Note: the PDK is modified. The flow below ran on IHP SG13G2 with a modified .lib file, in which the cells' delays, pin capacitances and power were randomly rescaled. The results are therefore not those of the original IHP SG13G2. The other PDK files (.lef, .gds, wire RC) are unchanged.

**config.mk**
```make
export PLATFORM = ihp-sg13g2
export DESIGN_NAME = updown_sequencer
export DESIGN_NICKNAME = d
export VERILOG_FILES = /design/src/rtl/updown_sequencer.sv
export SDC_FILE = /design/constraint.sdc
export NUM_CORES = 1
export LEC_CHECK = 0
export BUFFER_PORTS_ARGS = -buffer_cell sg13g2_buf_1
export CORE_MARGIN = 24
export CORE_UTILIZATION = 30
export DETAILED_ROUTE_END_ITERATION = 7
export LIB_FILES = /design/modified/sg13g2_stdcell_typ_1p20V_25C.lib
export PLACE_DENSITY = 0.61
export SLEW_MARGIN = 10
export SYNTH_ARGS = -nofsm -noshare
export SYNTH_HDL_FRONTEND = slang
export SYNTH_SLANG_ARGS = --single-unit
```
**constraint.sdc**
```tcl
create_clock -name clk -period 1.2 [get_ports clk]
set_input_delay 0.06 -clock clk [delete_from_list [all_inputs] [get_ports clk]]
set_output_delay 0.06 -clock clk [all_outputs]
set_load 0.01 [all_outputs]
```
**src/rtl/updown_sequencer.sv**
```systemverilog
// ---------------------------------------------------------------------------
// updown_sequencer
//
// Purpose:
//   Drives the Enable and Swap inputs of an up/down counter pair from a
//   programmed command. A command gives the number of count steps per round,
//   the number of rounds, and whether each round ends with one Swap cycle.
//   The command is taken over a valid/ready handshake. Hold pauses the
//   sequence. Abort ends it early.
//
// Ports:
//   clk           in   system clock, rising edge
//   rst_n         in   asynchronous active-low reset
//   cmd_valid     in   command present
//   cmd_ready     out  command accepted this cycle if cmd_valid (IDLE only)
//   cmd_steps     in   [STEP_W]  count steps per round
//   cmd_rounds    in   [ROUND_W] number of rounds
//   cmd_swap_end  in   issue one Swap cycle at the end of each round
//   hold          in   pause: no step or swap issued while high
//   abort         in   terminate the active command
//   enable        out  to counter Enable (combinational)
//   swap          out  to counter Swap (combinational)
//   busy          out  sequencer is in RUN or SWAP
//   done          out  one-cycle pulse at command end (registered)
//   aborted       out  valid with done; high if the command ended by abort
//   step_cnt      out  [STEP_W]  steps issued in the current round
//   round_cnt     out  [ROUND_W] rounds completed
// ---------------------------------------------------------------------------
module updown_sequencer #(
  parameter int STEP_W  = 4,
  parameter int ROUND_W = 4
) (
  input  logic               clk,
  input  logic               rst_n,
  input  logic               cmd_valid,
  output logic               cmd_ready,
  input  logic [STEP_W-1:0]  cmd_steps,
  input  logic [ROUND_W-1:0] cmd_rounds,
  input  logic               cmd_swap_end,
  input  logic               hold,
  input  logic               abort,
  output logic               enable,
  output logic               swap,
  output logic               busy,
  output logic               done,
  output logic               aborted,
  output logic [STEP_W-1:0]  step_cnt,
  output logic [ROUND_W-1:0] round_cnt
);

  typedef enum logic [1:0] {
    S_IDLE = 2'd0,
    S_RUN  = 2'd1,
    S_SWAP = 2'd2,
    S_DONE = 2'd3
  } state_t;

  state_t             state_q, state_n;
  logic [STEP_W-1:0]  steps_q, steps_n;
  logic [ROUND_W-1:0] rounds_q, rounds_n;
  logic               swap_end_q, swap_end_n;
  logic [STEP_W-1:0]  step_n;
  logic [ROUND_W-1:0] round_n;
  logic               done_n, aborted_n;

  logic               active;
  logic               last_step;
  logic               end_round;
  logic [ROUND_W-1:0] round_inc;

  // Enable and Swap are combinational so that the counter sees them in the
  // same cycle. The counter samples them on the next edge. Abort takes
  // priority over everything, so an abort cycle never issues a step.
  assign active    = (state_q == S_RUN) || (state_q == S_SWAP);
  assign enable    = active && !hold && !abort;
  assign swap      = (state_q == S_SWAP) && !hold && !abort;
  assign busy      = active;
  assign cmd_ready = (state_q == S_IDLE);

  // The terminal comparisons are made against the current count. This lets a
  // count reach the maximum representable value without wrapping.
  assign last_step = (step_cnt == (steps_q - STEP_W'(1)));
  assign round_inc = round_cnt + ROUND_W'(1);

  // Next-state logic. Registers hold by default.
  // done/aborted are computed as "entering DONE". The registered copies are
  // therefore high for exactly the cycle spent in DONE.
  always_comb begin
    state_n    = state_q;
    steps_n    = steps_q;
    rounds_n   = rounds_q;
    swap_end_n = swap_end_q;
    step_n     = step_cnt;
    round_n    = round_cnt;
    done_n     = 1'b0;
    aborted_n  = 1'b0;
    end_round  = 1'b0;

    case (state_q)
      S_IDLE: begin
        if (cmd_valid) begin
          steps_n    = cmd_steps;
          rounds_n   = cmd_rounds;
          swap_end_n = cmd_swap_end;
          step_n     = '0;
          round_n    = '0;
          // An empty command finishes at once and never raises Enable.
          if ((cmd_steps == '0) || (cmd_rounds == '0)) begin
            state_n = S_DONE;
            done_n  = 1'b1;
          end else begin
            state_n = S_RUN;
          end
        end
      end

      S_RUN: begin
        if (abort) begin
          state_n   = S_DONE;
          done_n    = 1'b1;
          aborted_n = 1'b1;
        end else if (!hold) begin
          step_n = step_cnt + STEP_W'(1);
          if (last_step) begin
            // With a swap ending, step_cnt rests at the full step count
            // during the SWAP cycle. The round boundary then clears it.
            if (swap_end_q) begin
              state_n = S_SWAP;
            end else begin
              end_round = 1'b1;
            end
          end
        end
      end

      S_SWAP: begin
        if (abort) begin
          state_n   = S_DONE;
          done_n    = 1'b1;
          aborted_n = 1'b1;
        end else if (!hold) begin
          end_round = 1'b1;
        end
      end

      S_DONE: begin
        state_n = S_IDLE;
      end

      default: begin
        state_n = S_IDLE;
      end
    endcase

    // Round boundary is shared by the RUN (no swap) and SWAP exits.
    if (end_round) begin
      round_n = round_inc;
      step_n  = '0;
      if (round_inc == rounds_q) begin
        state_n = S_DONE;
        done_n  = 1'b1;
      end else begin
        state_n = S_RUN;
      end
    end
  end

  // State and datapath registers. Reset discards any in-flight command, so
  // no done pulse follows a reset.
  always_ff @(posedge clk or negedge rst_n) begin
    if (!rst_n) begin
      state_q    <= S_IDLE;
      steps_q    <= '0;
      rounds_q   <= '0;
      swap_end_q <= 1'b0;
      step_cnt   <= '0;
      round_cnt  <= '0;
      done       <= 1'b0;
      aborted    <= 1'b0;
    end else begin
      state_q    <= state_n;
      steps_q    <= steps_n;
      rounds_q   <= rounds_n;
      swap_end_q <= swap_end_n;
      step_cnt   <= step_n;
      round_cnt  <= round_n;
      done       <= done_n;
      aborted    <= aborted_n;
    end
  end

endmodule
```
**ihp-sg13g2_excerpts/config.mk**
```make
# From ihp-sg13g2/config.mk (excerpt)
# A value set with ?= is a default, which the design's own settings replace.
export DONT_USE_CELLS += \
sg13g2_lgcp_1 \
sg13g2_sighold \
sg13g2_slgcp_1 \
sg13g2_dfrbp_2
export MIN_ROUTING_LAYER    ?= Metal2
export MAX_ROUTING_LAYER    ?= Metal5
```
**ihp-sg13g2_excerpts/tech.lef**
```lef
# From ihp-sg13g2/lef/sg13g2_tech.lef (excerpt)
LAYER Metal1
  TYPE ROUTING ;
  DIRECTION HORIZONTAL ;
  PITCH 0.42 ;
  WIDTH 0.16 ;
END Metal1
LAYER Metal2
  TYPE ROUTING ;
  DIRECTION VERTICAL ;
  PITCH 0.48 ;
  WIDTH 0.20 ;
END Metal2
LAYER Metal3
  TYPE ROUTING ;
  DIRECTION HORIZONTAL ;
  PITCH 0.42 ;
  WIDTH 0.20 ;
END Metal3
LAYER Metal4
  TYPE ROUTING ;
  DIRECTION VERTICAL ;
  PITCH 0.48 ;
  WIDTH 0.20 ;
END Metal4
LAYER Metal5
  TYPE ROUTING ;
  DIRECTION HORIZONTAL ;
  PITCH 0.42 ;
  WIDTH 0.20 ;
END Metal5
# From ihp-sg13g2/lef/sg13g2_stdcell.lef (excerpt)
SITE CoreSite
  CLASS CORE ;
  SIZE 0.48 BY 3.78 ;
END CoreSite
```
**ihp-sg13g2_excerpts/setRC.tcl**
```tcl
# From ihp-sg13g2/setRC.tcl (excerpt)
# kohm/um and pF/um, for estimates until the routed wires are extracted.
set_layer_rc -layer Metal2 -resistance 2.53519E-03 -capacitance 1.69121E-04
set_layer_rc -layer Metal3 -resistance 1.54329E-03 -capacitance 1.82832E-04
set_layer_rc -layer Metal4 -resistance 6.31424E-04 -capacitance 1.66454E-04
set_layer_rc -layer Metal5 -resistance 6.84051E-04 -capacitance 8.57431E-05
set_wire_rc -signal -resistance 2.07259E-03 -capacitance 1.73072E-04
set_wire_rc -clock -resistance 2.48603E-03 -capacitance 1.44812E-04
```
**ihp-sg13g2_excerpts/modified/cells.lib**
```liberty
/* Modified .lib (not the original IHP SG13G2 values) */
/* An excerpt, not the whole library; the values are the modified ones that the flow read. Cells:
   for some kinds of gate, the type with the most instances after synthesis (run 1). Some cells of
   the worst setup path after synthesis (run 1) are included. Delay tables are given for some arcs
   of that path, cut to the rows and columns near its slews and loads. Of an arc's conditions, only
   those that set its delay on the path are kept. Further tables are examples, with their first few
   index points only. Other cells, attributes and tables are omitted. */
/* /design/modified/sg13g2_stdcell_typ_1p20V_25C.lib (modified) */
library (sg13g2_stdcell_typ_1p20V_25C) {
  delay_model : table_lookup;
  capacitive_load_unit (1,pf);
  leakage_power_unit : "1pW";
  time_unit : "1ns";
  voltage_unit : "1V";
  input_threshold_pct_fall : 50;
  input_threshold_pct_rise : 50;
  nom_voltage : 1.2;
  output_threshold_pct_fall : 50;
  output_threshold_pct_rise : 50;
  slew_lower_threshold_pct_fall : 20;
  slew_lower_threshold_pct_rise : 20;
  slew_upper_threshold_pct_fall : 80;
  slew_upper_threshold_pct_rise : 80;
  power_lut_template (POWER_7x7ds1) {
    variable_1 : input_transition_time;
    variable_2 : total_output_net_capacitance;
  }
  lu_table_template (TIMING_DELAY_7x7ds1) {
    variable_1 : input_net_transition;
    variable_2 : total_output_net_capacitance;
  }
  power_lut_template (passive_POWER_7x1ds1) {
    variable_1 : input_transition_time;
  }
  cell (sg13g2_a21o_1) {
    area : 12.7008;
    cell_leakage_power : 140.883;
    pin (X) {
      direction : "output";
      function : "((A1*A2)+B1)";
      max_capacitance : 0.3;
    }
    pin (A1) {
      direction : "input";
      capacitance : 0.00277193;
    }
    pin (A2) {
      direction : "input";
      capacitance : 0.00286349;
    }
    pin (B1) {
      direction : "input";
      capacitance : 0.00268426;
    }
  }
  cell (sg13g2_a221oi_1) {
    area : 14.5152;
    pin (Y) {
      direction : "output";
      function : "!((A1*A2)+(B1*B2)+C1)";
      max_capacitance : 0.3;
      timing () {
        related_pin : "A2";
        timing_sense : negative_unate;
        timing_type : combinational;
        when : "(A1 * B1 * !B2 * !C1)";
        cell_rise (TIMING_DELAY_7x7ds1) {
          index_1 ("0.0186, 0.0966");
          index_2 ("0.001, 0.0234");
          values ( \
            "0.102014, 0.27372", \
            "0.128044, 0.300831" \
          );
        }
      }
    }
    pin (A1) {
      direction : "input";
      capacitance : 0.00302588;
    }
    pin (A2) {
      direction : "input";
      capacitance : 0.00306252;
    }
    pin (B1) {
      direction : "input";
      capacitance : 0.00298302;
    }
    pin (B2) {
      direction : "input";
      capacitance : 0.003081;
    }
    pin (C1) {
      direction : "input";
      capacitance : 0.00291302;
    }
  }
  cell (sg13g2_and2_1) {
    area : 9.072;
    cell_leakage_power : 159.628;
    pin (X) {
      direction : "output";
      function : "(A*B)";
      max_capacitance : 0.3;
      timing () {
        related_pin : "B";
        timing_sense : positive_unate;
        timing_type : combinational;
        cell_rise (TIMING_DELAY_7x7ds1) {
          index_1 ("0.0186, 0.0966");
          index_2 ("0.001, 0.0234, 0.039");
          values ( \
            "0.0843286, 0.166251, 0.218123", \
            "0.121121, 0.203983, 0.255921" \
          );
        }
      }
    }
    pin (A) {
      direction : "input";
      capacitance : 0.00213575;
    }
    pin (B) {
      direction : "input";
      capacitance : 0.00213034;
    }
  }
  cell (sg13g2_buf_4) {
    area : 14.5152;
    pin (X) {
      direction : "output";
      function : "A";
      max_capacitance : 1.2;
      timing () {
        related_pin : "A";
        timing_sense : positive_unate;
        timing_type : combinational;
        cell_rise (TIMING_DELAY_7x7ds1) {
          index_1 ("0.0186, 0.0966");
          index_2 ("0.001, 0.0936");
          values ( \
            "0.0666109, 0.137684", \
            "0.105808, 0.177993" \
          );
        }
      }
    }
    pin (A) {
      direction : "input";
      capacitance : 0.00340598;
    }
  }
  cell (sg13g2_buf_8) {
    area : 23.5872;
    cell_leakage_power : 464.102;
    pin (X) {
      direction : "output";
      function : "A";
      max_capacitance : 2.4;
    }
    pin (A) {
      direction : "input";
      capacitance : 0.00788052;
    }
  }
  cell (sg13g2_dfrbpq_1) {
    area : 48.9888;
    cell_leakage_power : 551.357;
    pin (Q) {
      direction : "output";
      function : "IQ";
      max_capacitance : 0.3;
      timing () {
        related_pin : "CLK";
        timing_sense : non_unate;
        timing_type : rising_edge;
        cell_fall (TIMING_DELAY_7x7ds1) {
          index_1 ("0.0186, 0.0966");
          index_2 ("0.0234, 0.039, 0.0648");
          values ( \
            "0.175659, 0.204734, 0.252722", \
            "0.207357, 0.236547, 0.284509" \
          );
        }
      }
    }
    pin (CLK) {
      direction : "input";
      capacitance : 0.00296356;
      internal_power () {
        rise_power (passive_POWER_7x1ds1) {
          index_1 ("0.0186, 0.0966");
          values ( \
            "0.0108259, 0.0104473" \
          );
        }
      }
    }
    pin (D) {
      direction : "input";
      capacitance : 0.00151899;
    }
    pin (RESET_B) {
      direction : "input";
      capacitance : 0.00544273;
    }
    ff (IQ,IQN) {
      clear : "RESET_B'";
      clocked_on : "CLK";
      next_state : "D";
    }
  }
  cell (sg13g2_inv_1) {
    area : 5.4432;
    cell_leakage_power : 49.7725;
    pin (Y) {
      direction : "output";
      function : "!(A)";
      max_capacitance : 0.3;
      timing () {
        related_pin : "A";
        timing_sense : negative_unate;
        timing_type : combinational;
        cell_rise (TIMING_DELAY_7x7ds1) {
          index_1 ("0.0186, 0.0966, 0.174");
          index_2 ("0.001, 0.0234, 0.039");
          values ( \
            "0.0281736, 0.116309, 0.175548", \
            "0.0545718, 0.174509, 0.236109", \
            "0.0677592, 0.220611, 0.289395" \
          );
        }
      }
    }
    pin (A) {
      direction : "input";
      capacitance : 0.00309685;
    }
  }
  cell (sg13g2_mux2_1) {
    area : 18.144;
    cell_leakage_power : 278.363;
    pin (X) {
      direction : "output";
      function : "(!S*A0)+(S*A1)";
      max_capacitance : 0.3;
      timing () {
        related_pin : "S";
        timing_sense : negative_unate;
        timing_type : combinational;
        when : "(A0 * !A1)";
        cell_fall (TIMING_DELAY_7x7ds1) {
          index_1 ("0.0186, 0.0966");
          index_2 ("0.001, 0.0234");
          values ( \
            "0.174645, 0.257902", \
            "0.21671, 0.299876" \
          );
        }
      }
      internal_power () {
        related_pin : "S";
        rise_power (POWER_7x7ds1) {
          index_1 ("0.0186, 0.0966");
          index_2 ("0.001, 0.0234, 0.039");
          values ( \
            "0.0127075, 0.0132403, 0.0132788", \
            "0.0125796, 0.0130854, 0.0131672" \
          );
        }
      }
    }
    pin (A0) {
      direction : "input";
      capacitance : 0.00247469;
    }
    pin (A1) {
      direction : "input";
      capacitance : 0.0025673;
    }
    pin (S) {
      direction : "input";
      capacitance : 0.00449478;
    }
  }
  cell (sg13g2_nand4_1) {
    area : 10.8864;
    cell_leakage_power : 90.6561;
    pin (Y) {
      direction : "output";
      function : "!(A*B*C*D)";
      max_capacitance : 0.3;
      timing () {
        related_pin : "A";
        timing_sense : negative_unate;
        timing_type : combinational;
        cell_rise (TIMING_DELAY_7x7ds1) {
          index_1 ("0.0186, 0.0966");
          index_2 ("0.001, 0.0234");
          values ( \
            "0.0231662, 0.0771395", \
            "0.0446465, 0.113898" \
          );
        }
      }
      internal_power () {
        related_pin : "D";
        rise_power (POWER_7x7ds1) {
          index_1 ("0.0186, 0.0966, 0.174");
          index_2 ("0.001, 0.0234, 0.039");
          values ( \
            "0.00218882, 0.00215366, 0.00215115", \
            "0.0019992, 0.00207564, 0.00202781", \
            "0.00202042, 0.00202344, 0.00204718" \
          );
        }
      }
    }
    pin (A) {
      direction : "input";
      capacitance : 0.00218198;
    }
    pin (B) {
      direction : "input";
      capacitance : 0.00228786;
    }
    pin (C) {
      direction : "input";
      capacitance : 0.00230209;
    }
    pin (D) {
      direction : "input";
      capacitance : 0.0022795;
    }
  }
  cell (sg13g2_nor2_1) {
    area : 7.2576;
    cell_leakage_power : 58.0465;
    pin (Y) {
      direction : "output";
      function : "!(A+B)";
      max_capacitance : 0.3;
      timing () {
        related_pin : "A";
        timing_sense : negative_unate;
        timing_type : combinational;
        cell_rise (TIMING_DELAY_7x7ds1) {
          index_1 ("0.0186, 0.0966, 0.174");
          index_2 ("0.001, 0.0234");
          values ( \
            "0.0373336, 0.153896", \
            "0.0583934, 0.181596", \
            "0.0698365, 0.205764" \
          );
        }
      }
    }
    pin (A) {
      direction : "input";
      capacitance : 0.00264539;
    }
    pin (B) {
      direction : "input";
      capacitance : 0.00253958;
    }
  }
  cell (sg13g2_o21ai_1) {
    area : 9.072;
    cell_leakage_power : 145.636;
    pin (Y) {
      direction : "output";
      function : "!((A1+A2)*B1)";
      max_capacitance : 0.3;
      timing () {
        related_pin : "A1";
        timing_sense : negative_unate;
        timing_type : combinational;
        cell_rise (TIMING_DELAY_7x7ds1) {
          index_1 ("0.0186, 0.0966");
          index_2 ("0.001, 0.0234, 0.039");
          values ( \
            "0.0895676, 0.29966, 0.443519", \
            "0.127767, 0.343083, 0.48732" \
          );
        }
      }
    }
    pin (A1) {
      direction : "input";
      capacitance : 0.00320297;
    }
    pin (A2) {
      direction : "input";
      capacitance : 0.00317357;
    }
    pin (B1) {
      direction : "input";
      capacitance : 0.00304915;
    }
  }
  cell (sg13g2_or4_2) {
    area : 16.3296;
    cell_leakage_power : 187.094;
    pin (X) {
      direction : "output";
      function : "(A+B+C+D)";
      max_capacitance : 0.6;
      timing () {
        related_pin : "A";
        timing_sense : positive_unate;
        timing_type : combinational;
        cell_rise (TIMING_DELAY_7x7ds1) {
          index_1 ("0.174, 0.3294");
          index_2 ("0.001, 0.0468, 0.078");
          values ( \
            "0.123348, 0.18471, 0.219495", \
            "0.162271, 0.227208, 0.261899" \
          );
        }
      }
    }
    pin (A) {
      direction : "input";
      capacitance : 0.00277335;
    }
    pin (B) {
      direction : "input";
      capacitance : 0.00269474;
    }
    pin (C) {
      direction : "input";
      capacitance : 0.00266058;
    }
    pin (D) {
      direction : "input";
      capacitance : 0.0025683;
    }
  }
  cell (sg13g2_xnor2_1) {
    area : 14.5152;
    cell_leakage_power : 233.72;
    pin (Y) {
      direction : "output";
      function : "!(A^B)";
      max_capacitance : 0.3;
      timing () {
        related_pin : "B";
        timing_sense : positive_unate;
        timing_type : combinational;
        when : "A";
        cell_fall (TIMING_DELAY_7x7ds1) {
          index_1 ("0.0186, 0.0966");
          index_2 ("0.001, 0.0234, 0.039");
          values ( \
            "0.0611489, 0.138711, 0.19279", \
            "0.0883643, 0.167978, 0.222244" \
          );
        }
      }
    }
    pin (A) {
      direction : "input";
      capacitance : 0.0053407;
    }
    pin (B) {
      direction : "input";
      capacitance : 0.00483389;
    }
  }
}
```
The following results are with the modified .lib, not the original.
After elaboration in Yosys (flattened, before gate mapping). Index checks and enable logic that the tools add are counted.

Register bits after elaboration: 21. Latch bits: 0. Bits in writable memories: 0. Bits in read-only memories: 0. Output and inout bits: 14. Logic and storage cells: 73. Memories kept: 0.

$add $sub $neg: 3. $mul: 0. Divide/modulo/power cells: 0. Order comparisons: 0. Eq/ne operators: 12. Shifts and indexed selects: 0. Muxes and demuxes: 31. Bitwise gates (word level): 0. Reduce and logical (&&, ||, !) cells: 19.

Operators by type and width (count): two-way mux 4 bit (6); two-way mux 2 bit (9); two-way mux 1 bit (12); != test 4 bit (second input constant) (3); != test 3 bit (second input constant) (3); adder 4 x 1 -> 4 bit (second input constant) (2); == test 4 bit (2); logical NOT 4 bit (2); case mux 2 bit (4 select lines) (1); case mux 4 bit (2 select lines) (1); AND reduction 5 bit (1); == test 2 bit (second input constant) (2); logical AND 1 bit (4); case mux 1 bit (2 select lines) (2); AND reduction 2 bit (2); AND reduction 4 bit (1); nonzero test 2 bit (2); subtractor 4 x 1 -> 4 bit (second input constant) (1); != test 3 x 2 -> 1 bit (second input constant) (1); nonzero test 3 bit (1); == test 2 x 1 -> 1 bit (second input constant) (1); logical NOT 1 bit (2); logical NOT 2 bit (1); logical OR 1 bit (2); OR reduction 2 bit (1).

Depth between registers and ports, before layout. Gate-level depths: netlist (run 1).

Word-level depth: 8. Gate-level depth with buffers: 7. Mapped depth without buffers: 5.

Worst setup path before layout (run 1). OpenSTA, ideal clock, no wires.

Path type: register to register. From: register step_cnt[1]. To: register round_cnt[0]. Library setup time: 0.105 ns. Data arrival time: 0.968 ns. Required time: 1.095 ns. Slack: 0.127 ns. Cell stages (with the launch flop): 7. Cell sequence: dfrbpq_1 > xnor2_1 > a221oi_1 > or4_2 > and2_1 > buf_4 > mux2_1.

Word-level cells in the longest chain between the ends: 7. Elaborated cells between the ends (all ways): 9. Those cells by class: eq/ne (1); mux (5); reduce/logical (3).

Ends and longest elaborated chain: from (decl) (RTL line 47) `output logic [STEP_W-1:0] step_cnt,`; from (signal assigned) (RTL line 185) `step_cnt <= step_n;`; == test 4 bit (*) (RTL line 82) `assign last_step = (step_cnt == (steps_q - STEP_W'(1)));`; two-way mux 1 bit (*) (RTL line 124) `if (last_step) begin`; two-way mux 1 bit (*) (RTL line 122) `end else if (!hold) begin`; two-way mux 1 bit (*) (RTL line 118) `if (abort) begin`; case mux 1 bit (2 select lines) (*) (RTL line 99) `case (state_q)`; nonzero test 2 bit (no source line); AND reduction 2 bit (no source line); to (signal assigned) (RTL line 186) `round_cnt <= round_n;`; to (decl) (RTL line 48) `output logic [ROUND_W-1:0] round_cnt`.

Every way passes the cells marked *; elsewhere a longest branch is shown, timed or not. A chain may end at the register's enable or synchronous reset.

Worst setup path in the final report (run 1).
From: register step_cnt[1]. To: register round_cnt[2].

Same word-level chain as after synthesis.

Cells and area after synthesis (run 1), for the excerpt's cell types.
Instances and area: dfrbpq_1 (count 21, area 1028.8 um^2); mux2_1 (count 10, area 181.4 um^2); nand4_1 (count 9, area 98.0 um^2); and2_1 (count 8, area 72.6 um^2); o21ai_1 (count 7, area 63.5 um^2); nor2_1 (count 6, area 43.5 um^2); xnor2_1 (count 5, area 72.6 um^2); a21o_1 (count 5, area 63.5 um^2); inv_1 (count 5, area 27.2 um^2); or4_2 (count 3, area 49.0 um^2); buf_8 (count 2, area 47.2 um^2); a221oi_1 (count 2, area 29.0 um^2); buf_4 (count 1, area 14.5 um^2); other types (15) (count 49, area 491.6 um^2); all cells (count 133, area 2282.4 um^2).

Worst setup path after synthesis (run 1), arc by arc. OpenSTA, ideal clock, no wires.

Path type: register to register. Clock arrival at the launching flip-flop: 0.0000 ns.

Arcs: dfrbpq_1 (arc CLK->Q, edges rise->fall, input transition 0.0000 ns, load 0.0283 pF, arc delay 0.1772 ns, output arrival 0.1772 ns); xnor2_1 (arc B->Y, edges fall->fall, input transition 0.0783 ns, load 0.0030 pF, arc delay 0.0891 ns, output arrival 0.2663 ns); a221oi_1 (arc A2->Y, edges fall->rise, input transition 0.0359 ns, load 0.0109 pF, arc delay 0.1838 ns, output arrival 0.4501 ns); or4_2 (arc A->X, edges rise->rise, input transition 0.1752 ns, load 0.0133 pF, arc delay 0.1402 ns, output arrival 0.5902 ns); and2_1 (arc B->X, edges rise->rise, input transition 0.0377 ns, load 0.0036 pF, arc delay 0.1027 ns, output arrival 0.6930 ns); buf_4 (arc A->X, edges rise->rise, input transition 0.0345 ns, load 0.0199 pF, arc delay 0.0892 ns, output arrival 0.7821 ns); mux2_1 (arc S->X, edges rise->fall, input transition 0.0354 ns, load 0.0015 pF, arc delay 0.1857 ns, output arrival 0.9678 ns).

Data arrival time: 0.9678 ns. Required time: 1.0948 ns. Slack: 0.1271 ns.

The following results are with the modified .lib, not the original.
==> results of run 1 <==
cells by family after synthesis:
kind of cell	synth area share
and+or+nand+nor	0.265
AOI/OAI and AO/OA	0.101
DFF	0.451
muxes	0.0795
buffers and inverters	0.0469
xor gates and xnor gates	0.0572
metal layers:
metal	routed length, um	up-vias	part of all wire
Metal1	-	576	-
Metal2	2290	464	0.53
Metal3	1940	11	0.45
Metal4	83	0	0.019
Metal5	0	-	0
worst max-delay path by stage:
| stage | start | to | slack, ns |
|---|---|---|---|
| after CTS | step_cnt[1]$_DFFE_PN0P_ | round_cnt[0]$_DFFE_PN0P_ | 0.06 |
| after global placement | step_cnt[1]$_DFFE_PN0P_ | round_cnt[0]$_DFFE_PN0P_ | 0.12 |
| after detailed placement | step_cnt[1]$_DFFE_PN0P_ | round_cnt[0]$_DFFE_PN0P_ | 0.06 |
| after floorplan | step_cnt[1]$_DFFE_PN0P_ | round_cnt[0]$_DFFE_PN0P_ | 0.13 |
| after global routing | steps_q[1]$_DFFE_PN0P_ | round_cnt[2]$_DFFE_PN0P_ | 0.02 |
| final | step_cnt[1]$_DFFE_PN0P_ | round_cnt[2]$_DFFE_PN0P_ | 0.12 |
per-stage QoR:
step,instances,total power [mW],worst slack (ns)
floorplan,133,2.31,0.127
global placement,165,2.57,0.116
detailed placement,165,2.59,0.0573
CTS,173,2.91,0.0587
global route,175,3.12,0.0195
finish,175,2.91,0.121
power by group through the flow:
| stage | Combinational, mW | Sequential, mW | Clock [mW] |
|---|---|---|---|
| 3_3_place_gp | 1.02 | 1.55 | 0 |
| 2_1_floorplan | 0.798 | 1.51 | 0 |
| 3_5_place_dp | 1.04 | 1.55 | 0 |
| 5_1_grt | 1.19 | 1.58 | 0.358 |
| 6_report | 1.05 | 1.54 | 0.318 |
| 4_1_cts | 1.04 | 1.54 | 0.324 |
Yosys cell counts:
cell      number  area, um^2
dfrbpq_1      21        1030
nor4_1         3        32.7
buf_4          1        14.5
nor2b_1        5        45.4
and2_1         8        72.6
or4_1          1        14.5
nand2_1        8        58.1
buf_8          2        47.2
nand4_1        9        98.0
nor2b_2        2        25.4
nand3_1        6        54.4
or4_2          3        49.0
a221oi_1       2        29.0
nand3b_1       3        38.1
a22oi_1        3        32.5
inv_1          5        27.2
nor3_1         1        9.07
buf_2          2        18.1
nor2_1         6        43.5
mux2_1        10         181
nand2b_1       6        54.4
o21ai_1        7        63.5
a21oi_1        3        27.2
a21oi_2        1        14.5
xnor2_1        5        72.6
a21o_1         5        63.5
or2_1          1        9.07
xor2_1         4        58.1
area by class of cell:
| cell class | instances | area (um^2) | area share |
|---|---|---|---|
| Timing Repair Buffer | 39 | 285 | 0.111 |
| Multi-Input combinational cell | 102 | 1150 | 0.445 |
| Clock inverter | 3 | 16.3 | 0.00634 |
| Inverter | 5 | 27.2 | 0.0106 |
| Clock buffer | 5 | 72.6 | 0.0282 |
| Sequential cell | 21 | 1030 | 0.399 |
registers in the layout, indices dropped and copies added (netlist names):
name	flops
state_q	2
aborted	1
swap_end_q	1
step_cnt	4
rounds_q	4
round_cnt	4
steps_q	4
done	1
==> flow_metrics.env, run 1 <==
export IMPL_status="finished clean"
export IMPL_num_rows=22
export IMPL_worstPathArrival_ns=1.16
export IMPL_worst_setup_path_end_kind="flip-flop"
export IMPL_cts_resized=0
export IMPL_max_freq_mhz=927
export IMPL_cts_root_buf="buf_4"
export IMPL_swShare=0.293
export IMPL_die_h_um=135
export IMPL_grt_pass1_vias=1097
export IMPL_wirelength_um=4310
export IMPL_rr_worst_depth=6
export IMPL_start_util=0.316
export IMPL_mostFrequentLayoutCells="38 x buf_1, 21 x dfrbpq_1, 10 x mux2_1"
export IMPL_clk_path_buf_depth=2
export IMPL_io_pins=28
export IMPL_cts_max_level=2
export IMPL_worst_path_max_delay_cell="or4_2"
export IMPL_slew_violations=0
export IMPL_synth_nets=147
export IMPL_ys_warn_count=1
export IMPL_r2r_start="step_cnt[1]$_DFFE_PN0P_"
export IMPL_dr_pass1_iters=4
export IMPL_finalHoldViolCount=0
export IMPL_cp_top_family="simple AND/OR/NAND/NOR gates"
export IMPL_power_density_nw_per_um2=1130
export IMPL_synth_cell_types=28
export IMPL_post_route_min_period_ns=1.08
export IMPL_die_x_um=135
export IMPL_hold_end="aborted$_DFF_PN0_"
export IMPL_setup_viol=0
export IMPL_postCtsSetupRepairBufs=0
export IMPL_cp_common_cell="and2_1"
export IMPL_n_antenna_cell=0
export IMPL_cap_violations=0
export IMPL_pwr_share_comb=0.362
export IMPL_tightest_slew_ns=0.250
export IMPL_drc=0
export IMPL_placed_area_um2=2470
export IMPL_slowest_delay_ns=0.22
export IMPL_drv_fanout=0
export IMPL_postSynthCellCount=133
export IMPL_place_hpwl_um=3500
export IMPL_slew_headroom=0.900
export IMPL_max_vdd_ir_drop_v=0.0112
export IMPL_period_share=0.899
export IMPL_min_from="abort"
export IMPL_wl_per_cell_um=24.6
export IMPL_utilization=0.357
export IMPL_fp_coreArea_um2=7220
export IMPL_drive_gt1_frac=0.0686
export IMPL_hp_class="input port to flip-flop"
export IMPL_vias=1051
export IMPL_min_path_cells=2
export IMPL_layout_nets=188
export IMPL_clk_latency_ns=0.17
export IMPL_critPathBufInv=1
export IMPL_first_iter_violations=75
export IMPL_synth_cell_area_um2=2280
export IMPL_hold_worst_slack_ns=0.0845
export IMPL_p_leak_nw=180
export IMPL_crit_path_max_fanout=7
export IMPL_gp_congestion=0.488
export IMPL_grt_use_metal4=0
export IMPL_overflow=0
export IMPL_rsz0062_at_grt="false"
export IMPL_portBuffers=27
export IMPL_cts_tree="built"
export IMPL_p_clk_frac=0.109
export IMPL_seq_power_share=0.529
export IMPL_fin_skew_ns=0.00183
export IMPL_n_tap_cell=0
export IMPL_r2r_setup_slack_ns=0.12
export IMPL_mostFrequentLayoutCell="buf_1"
export IMPL_cp_required_ns=1.28
export IMPL_tns_ns=0
export IMPL_clk_pin_slew_ns=0.04
export IMPL_grt_max_degree=9
export IMPL_areaGrowthSynthToFinish_pct=12.9
export IMPL_synth_seq_area_share=0.451
export IMPL_crit_cells=6
export IMPL_p_sw_uw=852
export IMPL_grt_util_metal3=0.0534
export IMPL_syn_area_per_cell_um2=17.2
export IMPL_vias_per_cell=6.01
export IMPL_start_kind="flip-flop"
export IMPL_grt_use_metal2=0.0846
export IMPL_antenna_found_initial=0
export IMPL_grt_usage=0.0336
export IMPL_r2r_end="round_cnt[2]$_DFFE_PN0P_"
export IMPL_design_area_um2=2580
export IMPL_cts_buffers_inserted=5
export IMPL_busiest_layer="Metal2"
export IMPL_layout_filler_cells=476
export IMPL_holdBufCountCts=0
export IMPL_synth_seq_cells=21
export IMPL_ant_nets=0
export IMPL_clock_sinks=21
export IMPL_intPower_mw=2.06
export IMPL_dieArea_um2=18300
export IMPL_grt_pass1_wl_um=6720
export IMPL_crit_chain="and2_1 -> a21oi_2 -> or4_2 -> and2_1 -> buf_1 -> a21o_1"
export IMPL_path_class="flip-flop to flip-flop"
Power figures use the tool's default switching activity.
==> run 2: changes to the inputs <==
--- a/config.mk
+++ b/config.mk
@@ -7,10 +7,11 @@
 export LEC_CHECK = 0
 export BUFFER_PORTS_ARGS = -buffer_cell sg13g2_buf_1
 export CORE_MARGIN = 24
-export CORE_UTILIZATION = 30
+export CORE_UTILIZATION = 55
+export CTS_CLUSTER_DIAMETER = 150
 export DETAILED_ROUTE_END_ITERATION = 7
 export LIB_FILES = /design/modified/sg13g2_stdcell_typ_1p20V_25C.lib
-export PLACE_DENSITY = 0.61
+export PLACE_DENSITY = 0.93
 export SLEW_MARGIN = 10
 export SYNTH_ARGS = -nofsm -noshare
 export SYNTH_HDL_FRONTEND = slang
The following results are with the modified .lib, not the original.
==> run 2 against run 1 <==
Compared with the run above: die area down 31%; routed wire length increased by 0.67%; non-clock buffer count shrank 1; register-to-register slack lost 0.07 ns; combinational power hardly changed; clock skew grew 0.0067 ns; setup slack got worse by 0.069 ns; first-iteration DRC count rose by 96%; worst hold slack got worse by 0.011 ns; count of clock-buffer cells in the layout unchanged; critical path type unchanged; critical endpoint is now round_cnt[0]$_DFFE_PN0P_; largest power group unchanged; highest routed layer is now Metal5.
==> flow_metrics.env, run 2 (synthesized netlist as in run 1, its figures left out) <==
export IMPL_status="finished clean"
export IMPL_total_power_mw=2.86
export IMPL_worst_setup_path_end_kind="flip-flop"
export IMPL_power_density_nw_per_um2=1120
export IMPL_cts_buffers_inserted=5
export IMPL_post_route_min_period_ns=1.15
export IMPL_p_leak_nw=65.9
export IMPL_slew_headroom=0.909
export IMPL_clk_latency_ns=0.19
export IMPL_worstPathArrival_ns=1.23
export IMPL_setup_slack_ns=0.0524
export IMPL_areaGrowthSynthToFinish_pct=11.4
export IMPL_critPathLaunch="step_cnt[1]$_DFFE_PN0P_"
export IMPL_crit_path_max_fanout=7
export IMPL_dieArea_um2=12600
export IMPL_stdcell_count=174
export IMPL_drv_fanout=0
export IMPL_path_class="flip-flop to flip-flop"
export IMPL_die_x_um=112
export IMPL_design_area_um2=2540
export IMPL_place_hpwl_um=3500
export IMPL_layout_filler_cells=212
export IMPL_holdBufCountCts=0
export IMPL_grt_pass1_vias=1131
export IMPL_drc=0
export IMPL_gp_congestion=0.511
export IMPL_period_share=0.956
export IMPL_r2r_setup_slack_ns=0.05
export IMPL_start_kind="flip-flop"
export IMPL_setup_viol=0
export IMPL_mostFrequentLayoutCell="buf_1"
export IMPL_max_vdd_ir_drop_v=0.00788
export IMPL_mostFrequentLayoutCells="37 x buf_1, 21 x dfrbpq_1, 10 x mux2_1"
export IMPL_die_h_um=112
export IMPL_utilization=0.654
export IMPL_vias_per_cell=6.39
export IMPL_dp_cells=162
export IMPL_vias=1111
export IMPL_grt_pass1_wl_um=7080
export IMPL_fin_skew_ns=0.00849
export IMPL_cap_violations=0
export IMPL_hold_worst_slack_ns=0.0733
export IMPL_max_freq_mhz=871
export IMPL_r2r_start="step_cnt[1]$_DFFE_PN0P_"
export IMPL_hp_class="input port to flip-flop"
export IMPL_rr_worst_depth=5
export IMPL_cts_tree="built"
export IMPL_cts_root_buf="buf_2"
export IMPL_num_rows=16
export IMPL_placed_area_um2=2450
export IMPL_cts_max_level=2
export IMPL_drive_gt1_frac=0.0747
export IMPL_n_antenna_cell=0
export IMPL_tightest_slew_ns=0.229
export IMPL_fp_coreArea_um2=3890
export IMPL_slew_violations=0
export IMPL_regArea_um2=1030
export IMPL_multiInputGateArea_um2=1150
export IMPL_wirelength_um=4330
export IMPL_portBuffers=27
export IMPL_cp_required_ns=1.29
export IMPL_io_pins=28
export IMPL_clk_path_buf_depth=2
export IMPL_grt_usage=0.0511
export IMPL_overflow=0
export IMPL_antenna_found_initial=0
export IMPL_crit_end="round_cnt[0]$_DFFE_PN0P_"
export IMPL_first_iter_violations=147
export IMPL_finalHoldViolCount=0
export IMPL_layout_nets=187
export IMPL_r2r_end="round_cnt[0]$_DFFE_PN0P_"
export IMPL_clock_sinks=21
export IMPL_ant_nets=0
export IMPL_clk_pin_slew_ns=0.07
export IMPL_tns_ns=0
export IMPL_start_util=0.587
export IMPL_dr_pass1_iters=4
export IMPL_grt_max_degree=9
export IMPL_n_tap_cell=0
export IMPL_wl_per_cell_um=24.9
export IMPL_dp_slack_ns=0.0453
## run 2: changes by cell type in the layout (fill, tap and decap cells not counted), sizes merged
cell,previous run,this run
buf,44,43
## run 2: worst min path at each step
stage,start,end,slack (ns),cells after the start
global placement,abort,aborted$_DFF_PN0_,0.26,2
CTS,abort,aborted$_DFF_PN0_,0.07,2
finish,abort,aborted$_DFF_PN0_,0.07,2
floorplan,rst_n,aborted$_DFF_PN0_,0.14,0
detailed placement,aborted$_DFF_PN0_,aborted,0.26,1
global route,abort,aborted$_DFF_PN0_,0.07,2
## run 2: power breakdown
group,switching (mW),internal [mW]
clock,0.156,0.0898
combinational,0.507,0.559
sequential,0.210,1.34
## run 2: metal layers
| metal | routed length, um | vias to the layer above | global-route usage |
|---|---|---|---|
| Metal3 | 1860 | 23 | 0.0716 |
| Metal4 | 140 | 2 | 0.00266 |
| Metal5 | 1 | - | 0 |
| Metal1 | - | 570 | - |
| Metal2 | 2340 | 516 | 0.139 |
## run 2: area by class of cell
type	instances	area share
multi-input cells	102	0.451
inverters	5	0.0107
repair buffers	38	0.109
flip-flops and latches	21	0.404
clock inverters	3	0.00642
clock buffers	5	0.0178
## run 2: worst max-delay path, stage by stage (launching register included)
cell	delay (ns)
dfrbpq_1	0.20
xnor2_1	0.09
a221oi_1	0.21
or4_2	0.16
and2_2	0.17
mux2_1	0.21
## run 2: what timing repair did
action	in CTS	in global routing
setup buffers	0	4
hold endpoints to repair	0	0
endpoints found under the setup margin	0	3
resized for setup	0	1
==> run 3: changes to the inputs <==
--- a/config.mk
+++ b/config.mk
@@ -7,11 +7,11 @@
 export LEC_CHECK = 0
 export BUFFER_PORTS_ARGS = -buffer_cell sg13g2_buf_1
 export CORE_MARGIN = 24
-export CORE_UTILIZATION = 55
+export CORE_UTILIZATION = 50
 export CTS_CLUSTER_DIAMETER = 150
 export DETAILED_ROUTE_END_ITERATION = 7
 export LIB_FILES = /design/modified/sg13g2_stdcell_typ_1p20V_25C.lib
-export PLACE_DENSITY = 0.93
+export PLACE_DENSITY = 0.89
 export SLEW_MARGIN = 10
 export SYNTH_ARGS = -nofsm -noshare
 export SYNTH_HDL_FRONTEND = slang
==> constraint.sdc (replaced) <==
create_clock -name clk -period 0.95 [get_ports clk]
set_input_delay 0.0475 -clock clk [delete_from_list [all_inputs] [get_ports clk]]
set_output_delay 0.0475 -clock clk [all_outputs]
set_load 0.01 [all_outputs]
The following results are with the modified .lib, not the original.
==> run 3 against run 2 <==
Compared with the run above: the flow now finishes with violations (setup timing); non-clock buffer count is 25 higher; combinational power up 56%; die area increased by 5.7%; total power increased by 37%; global-route usage down 0.19 points; setup slack got worse by 0.086 ns; utilization shrank 0.81 points.
==> flow_metrics.env, run 3 (synthesized netlist as in run 1, its figures left out) <==
export IMPL_wl_per_cell_um=23.1
export IMPL_worst_setup_path_end_kind="flip-flop"
export IMPL_max_vdd_ir_drop_v=0.0185
export IMPL_layout_nets=212
export IMPL_total_power_mw=3.92
export IMPL_p_clk_frac=0.080
export IMPL_vias_per_cell=5.99
export IMPL_setup_slack_ns=-0.0332
export IMPL_cts_max_level=2
export IMPL_ant_nets=0
export IMPL_first_iter_violations=57
export IMPL_die_h_um=116
export IMPL_cp_required_ns=1.03
export IMPL_grt_max_degree=9
export IMPL_max_freq_mhz=1020
export IMPL_mostFrequentLayoutCell="buf_1"
export IMPL_fp_coreArea_um2=4320
export IMPL_grt_pass1_wl_um=7540
export IMPL_intPower_mw=2.75
export IMPL_gp_congestion=0.489
export IMPL_worstPathArrival_ns=1.07
export IMPL_tightest_slew_ns=0.207
export IMPL_grt_use_metal4=0
export IMPL_utilization=0.646
export IMPL_clk_latency_ns=0.18
export IMPL_cts_buffers_inserted=5
export IMPL_io_pins=28
export IMPL_setup_viol=6
export IMPL_place_hpwl_um=3610
export IMPL_clk_path_buf_depth=2
export IMPL_grt_pass1_vias=1185
export IMPL_finalHoldViolCount=0
export IMPL_drv_fanout=0
export IMPL_period_share=1.03
export IMPL_status="complete, but fails checks"
export IMPL_grt_use_metal2=0.135
export IMPL_r2r_start="step_cnt[1]$_DFFE_PN0P_"
export IMPL_clock_sinks=21
export IMPL_drive_gt1_frac=0.176
export IMPL_stdcell_count=199
export IMPL_p_sw_mw=1.18
export IMPL_areaGrowthSynthToFinish_pct=22.2
export IMPL_mostFrequentLayoutCells="52 x buf_1, 13 x buf_2, 11 x dfrbpq_1"
export IMPL_p_leak_nw=76.3
export IMPL_violations="setup timing"
export IMPL_dp_slack_ns=-0.0682
export IMPL_dr_pass1_iters=4
export IMPL_overflow=0
export IMPL_dieArea_um2=13400
export IMPL_slew_headroom=0.917
export IMPL_cap_violations=0
export IMPL_power_density_nw_per_um2=1410
export IMPL_grt_util_metal3=0.0692
export IMPL_seq_power_share=0.495
export IMPL_pwr_share_comb=0.425
export IMPL_hp_class="input port to flip-flop"
export IMPL_start_kind="flip-flop"
export IMPL_min_from="cmd_swap_end"
export IMPL_cts_tree="built"
export IMPL_holdBufCountCts=0
export IMPL_critPathLaunch="step_cnt[1]$_DFFE_PN0P_"
export IMPL_clk_pin_slew_ns=0.07
export IMPL_busiest_layer="Metal2"
export IMPL_start_util=0.529
export IMPL_slew_violations=0
export IMPL_wirelength_um=4600
export IMPL_antenna_found_initial=0
export IMPL_path_class="flip-flop to flip-flop"
export IMPL_vias=1192
export IMPL_num_rows=17
export IMPL_dp_cells=183
export IMPL_hold_worst_slack_ns=0.0664
export IMPL_cts_root_buf="buf_2"
export IMPL_swShare=0.300
export IMPL_grt_usage=0.0491
export IMPL_crit_path_max_fanout=4
export IMPL_n_antenna_cell=0
export IMPL_rsz0062_at_grt="true"
export IMPL_post_route_min_period_ns=0.983
export IMPL_portBuffers=27
export IMPL_drc=0
export IMPL_n_tap_cell=0
export IMPL_fin_skew_ns=0.00425
export IMPL_die_x_um=116
-- run 3: cell type report --
type	count	area [um^2]
Fill cell	210	1530
Multi-Input combinational cell	102	1160
Sequential cell	21	1050
Timing Repair Buffer	63	494
Clock buffer	5	45.4
Inverter	5	27.2
Clock inverter	3	16.3
-- run 3: metal layers --
metal	vias to the layer above	wire length [um]
Metal2	527	2540
Metal1	625	-
Metal4	3	168
Metal5	-	21
Metal3	37	1870
-- run 3: critical path: stages (launching register included) --
cell and delay, ns:
dfrbpq_2 0.18, and2_1 0.14, a21oi_2 0.06, or4_2 0.20, and2_2 0.13, mux2_1 0.17
-- run 3: metrics by stage --
step | TNS (ns) | instance area, um^2
floorplan | -0.0920 | 2300
global placement | -0.00106 | 2620
detailed placement | -0.361 | 2620
CTS | -0.0149 | 2710
global route | -0.611 | 2790
finish | -0.134 | 2790
-- run 3: timing repair --
action                                  CTS  global route
gates cloned                              0             0
endpoints found under the setup margin   11            22
hold endpoints to repair                  0             0
setup buffers                             2             6
gates resized for setup                   6            13
pin swaps                                 3            11
-- run 3: power by group through the flow --
stage	Combinational (mW)	Sequential (mW)	Clock (mW)
global placement	1.43	1.90	0
finish	1.67	1.94	0.314
detailed placement	1.49	1.93	0
floorplan	1.02	1.91	0
global route	1.85	1.98	0.367
CTS	1.54	1.92	0.327
-- run 3: final timing paths --
check / to / slack [ns] / cells past startpoint
min reg2reg: round_cnt[3]$_DFFE_PN0P_ / 0.32 / 2
min in group asynchronous: state_q[0]$_DFFE_PN0P_ / 0.15 / 1
max in group asynchronous: steps_q[3]$_DFFE_PN0P_ / 0.53 / 2
max: round_cnt[0]$_DFFE_PN0P_ / -0.03 / 5
max reg2reg: round_cnt[0]$_DFFE_PN0P_ / -0.03 / 5
min: swap_end_q$_DFFE_PN0P_ / 0.07 / 2
